File: config.mk
export PLATFORM = ihp-sg13g2
export DESIGN_NAME = jtbubl_pal_dma
export DESIGN_NICKNAME = d
export VERILOG_FILES = /design/src/rtl/jtbubl_pal_dma.sv
export SDC_FILE = /design/constraint.sdc
export NUM_CORES = 1
export LEC_CHECK = 0
export ABC_AREA = 1
export BUFFER_PORTS_ARGS = -buffer_cell sg13g2_buf_2
export CORE_MARGIN = 25
export CORE_UTILIZATION = 59
export CTS_CLUSTER_SIZE = 6
export DETAILED_ROUTE_END_ITERATION = 12
export PLACE_DENSITY_LB_ADDON = 0.12
export SKIP_LAST_GASP = 1
export SYNTH_ARGS = -nofsm -noshare
export SYNTH_HDL_FRONTEND = slang
export SYNTH_SLANG_ARGS = --single-unit
File: constraint.sdc
create_clock -name clk -period 4.09 [get_ports clk]
set_clock_uncertainty 0.1 [all_clocks]
set_input_delay 0.818 -clock clk [delete_from_list [all_inputs] [get_ports clk]]
set_output_delay 0.818 -clock clk [all_outputs]
set_load 0.01 [all_outputs]
File: src/rtl/jtbubl_pal_dma.sv
// Palette upload engine: copies LEN source bytes into the palette RAM write port,
// optionally only during vertical blank, with req/ack bus ownership.
module jtbubl_pal_dma #(
   parameter int AW      = 16,
   parameter int LEN     = 512,
   parameter int WAIT_VB = 1
) (
   input  logic          clk,
   input  logic          rst_n,
   input  logic          LVBL,
   input  logic          start,
   input  logic [AW-1:0] src_base,
   output logic          busy,
   output logic          done,
   output logic          bus_req,
   input  logic          bus_ack,
   output logic [AW-1:0] src_addr,
   output logic          src_rd,
   input  logic          src_ok,
   input  logic [7:0]    src_data,
   output logic          pal_cs,
   output logic          pal_rnw,
   output logic [8:0]    pal_addr,
   output logic [7:0]    pal_dout
);

   localparam logic [2:0] IDLE       = 3'd0;
   localparam logic [2:0] WAIT_BLANK = 3'd1;
   localparam logic [2:0] REQ        = 3'd2;
   localparam logic [2:0] READ       = 3'd3;
   localparam logic [2:0] WRITE      = 3'd4;
   localparam logic [2:0] DONE       = 3'd5;

   localparam logic [2:0] FIRST_ST = (WAIT_VB != 0) ? WAIT_BLANK : REQ;
   localparam logic [9:0] LAST     = 10'(LEN - 1);

   logic [2:0]    state, state_nx;
   logic [9:0]    cnt, cnt_nx;
   logic [AW-1:0] base, base_nx;
   logic          pending, pending_nx;

   always_comb begin
      state_nx   = state;
      cnt_nx     = cnt;
      base_nx    = base;
      pending_nx = pending;
      case (state)
         IDLE: begin
            if (start) begin
               state_nx = FIRST_ST;
               base_nx  = src_base;
               cnt_nx   = '0;
            end
         end
         WAIT_BLANK: if (!LVBL) state_nx = REQ;
         REQ:        if (bus_ack) state_nx = READ;
         READ:       if (src_ok) state_nx = WRITE;
         WRITE: begin
            cnt_nx = cnt + 10'd1;
            if (cnt == LAST)
               state_nx = DONE;
            else if (WAIT_VB != 0 && LVBL)
               state_nx = WAIT_BLANK;
            else
               state_nx = READ;
         end
         DONE: begin
            // a start arriving in this very cycle is treated like a pending one
            if (pending || start) begin
               state_nx   = FIRST_ST;
               base_nx    = src_base;
               cnt_nx     = '0;
               pending_nx = 1'b0;
            end else begin
               state_nx = IDLE;
            end
         end
         default: state_nx = IDLE;
      endcase
      if (start && state != IDLE && state != DONE)
         pending_nx = 1'b1;
   end

   always_ff @(posedge clk or negedge rst_n) begin
      if (!rst_n) begin
         state    <= IDLE;
         cnt      <= '0;
         base     <= '0;
         pending  <= 1'b0;
         busy     <= 1'b0;
         done     <= 1'b0;
         bus_req  <= 1'b0;
         src_rd   <= 1'b0;
         src_addr <= '0;
         pal_cs   <= 1'b0;
         pal_rnw  <= 1'b1;
         pal_addr <= '0;
         pal_dout <= '0;
      end else begin
         state   <= state_nx;
         cnt     <= cnt_nx;
         base    <= base_nx;
         pending <= pending_nx;
         // outputs are registered copies of what the next state implies
         busy    <= state_nx != IDLE;
         done    <= state_nx == DONE;
         bus_req <= state_nx == REQ || state_nx == READ || state_nx == WRITE;
         src_rd  <= state_nx == READ;
         pal_cs  <= state_nx == WRITE;
         pal_rnw <= state_nx != WRITE;
         if (state_nx == READ)
            src_addr <= base_nx + AW'(cnt_nx);
         if (state == READ && src_ok) begin
            pal_addr <= cnt[8:0];
            pal_dout <= src_data;
         end
      end
   end

endmodule

==> impl.org, run 1 <==
** Clocking
- After clock tree synthesis, the setup repair step added 0 buffers.
- After clock tree synthesis, the clock-pin slew on the worst setup and hold paths is 0.03 ns.
- Resize count post-CTS :: 0
- Worst-case clock buffer depth :: 2
- Total number of clock tree sinks :: 69
- Cell at the root of the clock tree :: sg13g2_buf_4
- Maximum level of the CTS H-tree :: 4
- Insertion delay to the later sink of the worst-skew pair :: 0.33 ns
- Counting the buffers created by CTS gives 17.
- After clock tree synthesis, the flow added hold-fix buffers numbering 0.
- Clock tree from TritonCTS :: built

** Global routing
- The first global-routing pass estimated 16.4 mm of wire.
- GR Util Metal3 :: 10.3%
- Final global-route overflow total :: 0
- All-layer global routing usage :: 6.70%
- The initial antenna violation count was 0.
- Global routing consumed, on the Metal2 layer, 17.2% of the routing resources.
- The via count of the first global-routing pass was 2583.
- Global routing consumed, on the Metal4 layer, 0% of the routing resources.
- Entering global routing, the biggest net connects 17 pins.
- The global routing stage identified its most utilized layer as Metal2.

** Floorplanning
- Initial Utilization :: 62.6%
- 69 I/O pins were placed.
- Core Box Area :: 0.00934 mm²
- The die is 150 µm wide.
- The die covers 0.0224 mm².
- Measured along the y axis, the die boundary spans 150 µm.
- Num rows :: 25
- Tapcell count :: 0

** Synthesis
- Summing every instance area after synthesis gives 0.00585 mm².
- Seq/Total Area, Yosys :: 57.8%
- Count of warnings emitted by yosys :: 1
- Largest cells by area after synthesis :: sg13g2_dfrbpq_1 (58%), sg13g2_nand2_1 (6.3%), sg13g2_o21ai_1 (5.3%)
- Library cell with the highest instance count after synthesis :: sg13g2_dfrbpq_1
- Synth Instances :: 340
- The number of nets in the synthesized netlist is 370.
- Flip-flop and latch count after synthesis :: 69
- Netlist cell types :: 27
- Of all cell types, the one taking the most synthesized area is sg13g2_dfrbpq_1.
- Synth top area share :: 57.8%
- Among all flip-flop cells after synthesis, the most frequent one is sg13g2_dfrbpq_1.
- Ranking of synthesized cells by instance count :: sg13g2_dfrbpq_1 (69), sg13g2_nand2_1 (51), sg13g2_inv_1 (40)
- The average instance in the mapped netlist occupies 17.2 µm².

** Timing
- The routed design could run at a clock period as short as 2.84 ns.
- Setup repair after global routing left no endpoint under its margin.
- Headroom to the max-slew limit came out at 89.1%.
- Final hold vios :: 0
- Summed over all failing endpoints, the final setup total negative slack is 0 ns.
- The number of max-fanout violations in the final report is 1.
- Total count of max-transition violations in the final report :: 0
- For this run, the top clock speed supported by timing is 0.352 GHz.
- Transition time at the pin with the least slew margin :: 0.273 ns
- Setup violations remaining at the end of the flow were counted as 0.
- Share of the cycle needed by the critical path after routing :: 69.4%

** Power and ir drop
- The worst-case IR drop observed on VDD is 4.23 mV.
- Leakage power :: 194 nW
- Dividing total power by cell area gives a power density of 349 mW/mm².

** Setup path
- Crit Reg-Reg Startpoint :: state[0]
- The worst setup path is launched from a primary input.
- Worst Reg2Reg Path Length in Cells :: 22
- At the worst endpoint, the required time is 4.21 ns.
- Arrival time at the worst endpoint :: 2.95 ns
- In this run the critical register-to-register path is captured at src_addr[15].
- The critical path in this run is classified as in -> reg.
- Along the worst path, the maximum fanout reaches 8.
- STA classifies the critical path endpoint as a flip-flop.
- For flop-to-flop paths, the worst setup slack is 1.45 ns.

** Place
- At the end of routability-driven placement, the weighted congestion stood at 0.524.
- Placed Cells :: 421
- Input and output buffers added on the ports amount to 68.
- Detailed placement finished with a half-perimeter wire length of 8.13 mm.

** Routing
- In this run the remaining antenna-violating nets after routing total 0.
- Post-detailed-routing wire length :: 10.4 mm
- After detailed routing, the number of remaining DRC violations is 0.
- Iteration-0 DRC count of the detailed router :: 188
- Length of routed Metal4 wiring :: 105 µm
- Via density :: 5.46
- Number of iterations in the first detailed-routing pass :: 4
- Post-detailed-route wirelength per cell :: 23.1 µm
- Total routed wire length on the Metal2 layer :: 5.66 mm
- Across all layers, the routed design uses 2452 vias.
- The routed design uses 4.61 mm of Metal3 wire.

** Hold path
- The worst hold path terminates at pal_addr[0].
- Along the worst hold path, the cell count comes to 2.
- The tightest min-delay check is of the reg -> reg type.
- The worst hold path begins at pal_addr[0].

** Finish
- Signed area change from the synthesized netlist to the final layout :: 19.6%
- Post-route core utilization :: 74.8%
- Diodes inserted :: 0
- Fraction of final layout cells sized beyond drive strength 1 :: 23.8%
- After the last flow step, the layout net total stands at 470.
- Fillers :: 416
- Final instance count without filler cells :: 449

** Outcome
- Result of the run :: complete, but fails checks
- The final reports fail on fanout limit.

** Job
- Max-cap violations in this run came to 0.
==> sequential cells by signal (all words and copies together), names as in the netlist <==
name,flops
bus_req,1
src_addr,16
pal_rnw,1
cnt,10
src_rd,1
pal_cs,1
base,16
done,1
busy,1
state,3
pal_addr,9
pending,1
pal_dout,8
==> per-stage QoR <==
stage	hold slack (ns)	setup slack [ns]	area (µm²)	power, mW
2_1_floorplan	0.185	1.35	5850	1.74
3_3_place_gp	0.178	1.01	6540	1.95
3_5_place_dp	0.182	0.940	6540	1.97
4_1_cts	0.192	1.27	6990	2.46
5_1_grt	0.206	1.06	6990	2.58
6_report	0.190	1.25	6990	2.44
==> worst max path at each step <==
stage | startpoint | to | cells past startpoint
after floorplan | start | src_addr[15] | 25
after global placement | start | src_addr[15] | 24
after detailed placement | start | src_addr[15] | 22
after CTS | start | src_addr[15] | 22
after global routing | start | src_addr[15] | 24
final | start | src_addr[15] | 22
==> layout by cell type, fill, tap and decap left out, types with 2 or more instances in the layout <==
master,netlist,final
sg13g2_a21o_1,2,2
sg13g2_a21oi_1,12,12
sg13g2_a22oi_1,2,2
sg13g2_buf_1,7,22
sg13g2_buf_2,1,68
sg13g2_buf_8,1,16
sg13g2_dfrbpq_1,69,69
sg13g2_inv_1,40,51
sg13g2_inv_2,2,2
sg13g2_mux2_1,15,15
sg13g2_nand2_1,51,51
sg13g2_nand2_2,14,14
sg13g2_nand2b_1,18,18
sg13g2_nand3_1,16,16
sg13g2_nand4_1,2,2
sg13g2_nor2_1,24,24
sg13g2_nor2_2,2,2
sg13g2_nor3_1,4,4
sg13g2_nor3_2,2,2
sg13g2_o21ai_1,34,34
sg13g2_xnor2_1,16,16
==> logic make-up after synthesis <==
family	after synthesis	share of synthesized area [%]
flip-flops	69	57.8
XOR/XNOR	16	3.97
buffers and inverters	52	5.59
AND/OR/NAND/NOR	138	20.0
AO/OA/AOI/OAI	50	7.94
multiplexers	15	4.66
==> critical path, cell delays in order <==
cell	delay, ns
sg13g2_buf_2	0.07
sg13g2_nand3_1	0.14
sg13g2_nand2_2	0.09
sg13g2_buf_1	0.18
sg13g2_buf_1	0.23
sg13g2_nand2b_1	0.10
sg13g2_o21ai_1	0.08
sg13g2_xnor2_1	0.17
sg13g2_nand2_2	0.08
sg13g2_nand2_2	0.05
sg13g2_nand2_2	0.05
sg13g2_nand3_1	0.07
sg13g2_nand3_1	0.10
sg13g2_nand2_1	0.06
sg13g2_nand2_2	0.06
sg13g2_nand2_2	0.05
sg13g2_nand3_1	0.17
sg13g2_nor3_2	0.16
sg13g2_nand2_1	0.08
sg13g2_nand2_1	0.04
sg13g2_nand3_1	0.07
sg13g2_nand2_1	0.04
==> area by class of cell <==
class / instances / area (µm²) / share of cell area (%)
inverter: 43 / 243 / 3.48
clock inverter: 11 / 59.9 / 0.856
sequential: 69 / 3380 / 48.4
timing repair buffer: 90 / 777 / 11.1
multi-input combinational: 219 / 2140 / 30.6
clock buffer: 17 / 392 / 5.61
==> power by group <==
group / total (mW) / switching, mW / internal (mW)
clock network: 0.486 / 0.184 / 0.302
registers: 1.31 / 0.0668 / 1.24
logic: 0.644 / 0.369 / 0.275
total: 2.44 / 0.619 / 1.82
==> metal layers <==
metal / up-vias / share of wire [%]
Metal5: - / 0
Metal4: 0 / 1.0
Metal3: 28 / 44
Metal2: 1075 / 55
Metal1: 1349 / -
No activity file was read; power rests on OpenSTA's default activity.
==> inputs of run 2 (changes only) <==
CORE_UTILIZATION = 50   (was 59)
clock period = 2.5 ns   (was 4.09 ns; I/O delays follow)
==> impl.org, run 2 (same netlist as run 1, synthesis figures left out) <==
** Global routing
- The global-route total usage across every layer was 6.05% (-0.64 points).
- The initial antenna violation count is 0 (unchanged).
- Global-route wire length before repair :: 16.5 mm (+0.44%)
- Final global-route overflow total :: 0 (unchanged)
- The maximum number of pins on one net before global-route repair came to 17 (unchanged).
- Number of global-route vias before repair :: 2676 (+3.6%)

** Floorplanning
- Die X :: 158 µm (+5.7%)
- Num rows :: 28 (+12%)
- I/O pins :: 69 (unchanged)
- Die height :: 158 µm (+5.7%)
- Core Box Area :: 0.0114 mm² (+22%)
- Initial Utilization :: 51.4% (-11 points)
- The tap cell count was 0 (unchanged).
- Overall die area :: 0.0250 mm² (+12%)

** Routing
- The first-pass iteration count of the detailed router was 4 (unchanged).
- The average via count per standard cell is 5.26 (-3.7%).
- Antenna-violating nets left :: 0 (unchanged)
- Total routed wire length on the Metal2 layer :: 5.69 mm (+0.62%)
- Via total after detailed routing :: 2534 (+3.3%)
- The mean routed wirelength per cell came to 22.3 µm (-3.4%).
- Sum of Metal3 wire segment lengths after detailed routing :: 4.98 mm (+7.9%)
- The overall routed net length is 10.8 mm (+3.7%).
- Length of routed Metal4 wiring :: 85 µm (-19%)
- DRC errors left :: 0 (unchanged)
- Iteration-0 DRC count of the detailed router :: 121 (-36%)
- Highest layer used for signal routing :: Metal4

** Finish
- Diodes inserted :: 0 (unchanged)
- Nets :: 503 (+7.0%)
- Leading cell types in the layout, fill and taps excluded :: sg13g2_buf_2 (72), sg13g2_dfrbpq_1 (65), sg13g2_inv_1 (51), sg13g2_buf_1 (51), sg13g2_nand2_1 (50)
- The final cell count without fillers came to 482 (+7.3%).
- Finished Cell Area :: 0.00726 mm² (+3.8%)
- Largest registers :: base: 16 flops, src_addr: 16 flops, cnt: 10 flops
- Signed area change from the synthesized netlist to the final layout :: 24.2%
- The core utilization of the finished layout is 63.8% (-11 points).
- Fraction of final layout cells sized beyond drive strength 1 :: 24.5% (+0.65 points)
- Leading cell type in the layout, fill and taps excluded :: sg13g2_buf_2

** Setup path
- Arrival time at the worst endpoint :: 2.44 ns (-0.51 ns)
- Critical Path Sink Type :: flip-flop
- The data required time at the worst endpoint came to 2.61 ns (-1.60 ns).
- Reg-to-reg setup timing slack :: 0.17 ns (-1.28 ns)
- The number of cells traversed by the worst register-to-register path was 24 (+9.1%).
- The endpoint identified for the worst register-to-register timing path is src_addr[14].
- STA classifies the critical path startpoint as a flip-flop.
- Crit Reg-Reg Startpoint :: state[1]
- Class of the most critical setup path :: reg -> reg
- Critical path peak fanout :: 7 (-1)

** Timing
- The number of max-fanout violations in the final report was 1 (unchanged).
- Based on the critical path, the design can be clocked at up to 0.429 GHz.
- The number of setup violations in the final report was 0 (unchanged).
- Crit path time final :: 2.33 ns
- Setup repair after global routing could not meet its margin everywhere.
- The headroom to the max-slew limit is 88.6% (-0.50 points).
- Share of the cycle needed by the critical path after routing :: 93.2%
- The number of hold violations in the final report was 0 (unchanged).
- Total count of max-transition violations in the final report :: 0 (unchanged)
- The setup slack of the critical path after layout came to 0.170 ns (-1.08 ns).
- Transition time at the pin with the least slew margin :: 0.285 ns (+0.0126 ns)

** Clocking
- CTS placed an instance of sg13g2_buf_4 at the clock tree root.
- Insertion delay to the later sink of the worst-skew pair :: 0.33 ns (about the same)
- The clock slew seen by the registers of the worst setup and hold paths was 0.03 ns (about the same).
- Maximum level of the CTS H-tree :: 4 (unchanged)
- Number of hold-repair buffers added at the cts stage :: 0 (unchanged)
- The deepest clock path buffer count is 2 (unchanged).
- Total clock buffers created by CTS :: 17 (unchanged)
- Clock tree from TritonCTS :: built
- Total number of clock tree sinks :: 69 (unchanged)

** Power and ir drop
- Share of power burned in the clock network :: 19.9% (about the same)
- The sequential share of power was 52.9% (-0.8 points).
- Switching share of total power :: 25.3% (-0.039 points)
- Net switching component of the power :: 1.03 mW (+66%)
- The internal cell power came to 3.03 mW (+66%).
- Logic pwr share :: 27.2% (+0.8 points)
- Power per unit of standard cell area :: 558 mW/mm² (+60%)
- The maximum resistive drop on vdd is 7.67 mV (+81%).
- Leakage power :: 299 nW (+54%)

** Hold path
- The worst hold path terminates at pal_addr[5].
- The worst hold path stage count was 2 (unchanged).
- Type of the worst min-delay path :: reg -> reg
- Launch point of the worst hold path :: pal_addr[5]

** Place
- Placed Cells :: 437 (+3.8%)
- Setup slack after placement :: -0.0897 ns (-1.03 ns)
- Routability congestion estimate from global placement :: 0.499 (-4.9%)
- Placed cell area :: 0.00666 mm² (+1.9%)
- Placed wire-length estimate after detailed placement :: 8.35 mm (+2.7%)
- The count of input and output buffers is 68 (unchanged).

** Outcome
- Result of the run :: complete, but fails checks
- Violations in the final reports :: fanout limit

** Job
- The number of max-capacitance violations reported is 0 (unchanged).
-- run 2: cell types whose count changed in the layout (fill, tap and decap cells not counted), moves of 4 or more --
cell and delta:
sg13g2_dfrbpq_2 +4, sg13g2_buf_1 +29, sg13g2_buf_2 +4, sg13g2_dfrbpq_1 -4
-- run 2: final cells by class --
class	instances	area, µm²
fill	599	4120
sequential	69	3390
multi-input combinational	219	2150
timing repair buffer	123	1020
clock buffer	17	392
inverter	43	243
clock inverter	11	59.9
-- run 2: worst max-delay path, cell delays in order, from the launching register on --
cell	delay (ns)
sg13g2_dfrbpq_2	0.20
sg13g2_nor2_2	0.10
sg13g2_nand3_1	0.15
sg13g2_nand2_2	0.11
sg13g2_buf_1	0.10
sg13g2_nor2_2	0.04
sg13g2_o21ai_1	0.08
sg13g2_xnor2_1	0.14
sg13g2_nand2_1	0.08
sg13g2_nand2_2	0.05
sg13g2_nand2_2	0.05
sg13g2_nand2_2	0.04
sg13g2_nand2_2	0.05
sg13g2_nand2_2	0.04
sg13g2_nand2_2	0.05
sg13g2_nand3_1	0.05
sg13g2_nand3_1	0.09
sg13g2_nand2_1	0.06
sg13g2_nand2_2	0.06
sg13g2_nand2_2	0.05
sg13g2_nand3_1	0.11
sg13g2_nor3_2	0.17
sg13g2_buf_1	0.11
sg13g2_xnor2_1	0.08
sg13g2_a21oi_1	0.06
-- run 2: timing repair --
| action | CTS | global route |
|---|---|---|
| hold endpoints to repair | 0 | 0 |
| setup buffers | 0 | 17 |
| endpoints found under the setup margin | 0 | 4 |
| gates resized for setup | 0 | 7 |
-- run 2: worst max path at each step --
| stage | slack, ns | end | start |
|---|---|---|---|
| 2_1_floorplan | 0.08 | src_addr[15] | start |
| 3_3_place_gp | 0.006 | src_addr[15] | start |
| 3_5_place_dp | -0.09 | src_addr[15] | start |
| 4_1_cts | 0.07 | src_addr[15] | state[0] |
| 5_1_grt | -0.02 | src_addr[15] | state[0] |
| 6_report | 0.17 | src_addr[14] | state[1] |
-- run 2: metal layers --
layer	track usage [%]	vias up
Metal3	9.95	23
Metal1	-	1419
Metal2	14.8	1092
Metal5	0	-
Metal4	0	0
-- run 2: through the flow --
step | hold slack, ns | total power, mW | TNS [ns]
finish | 0.192 | 4.05 | 0
global route | 0.207 | 4.29 | -0.0206
CTS | 0.192 | 4.07 | 0
detailed placement | 0.182 | 3.24 | -0.214
global placement | 0.179 | 3.23 | 0
floorplan | 0.185 | 2.84 | 0
-- run 2: power by group through the flow --
stage               registers [mW]  clock network [mW]  logic, mW
floorplan                     2.19                   0      0.651
global placement              2.15                   0       1.07
detailed placement            2.16                   0       1.08
CTS                           2.15               0.821       1.10
global route                  2.17               0.875       1.25
finish                        2.14               0.806       1.10
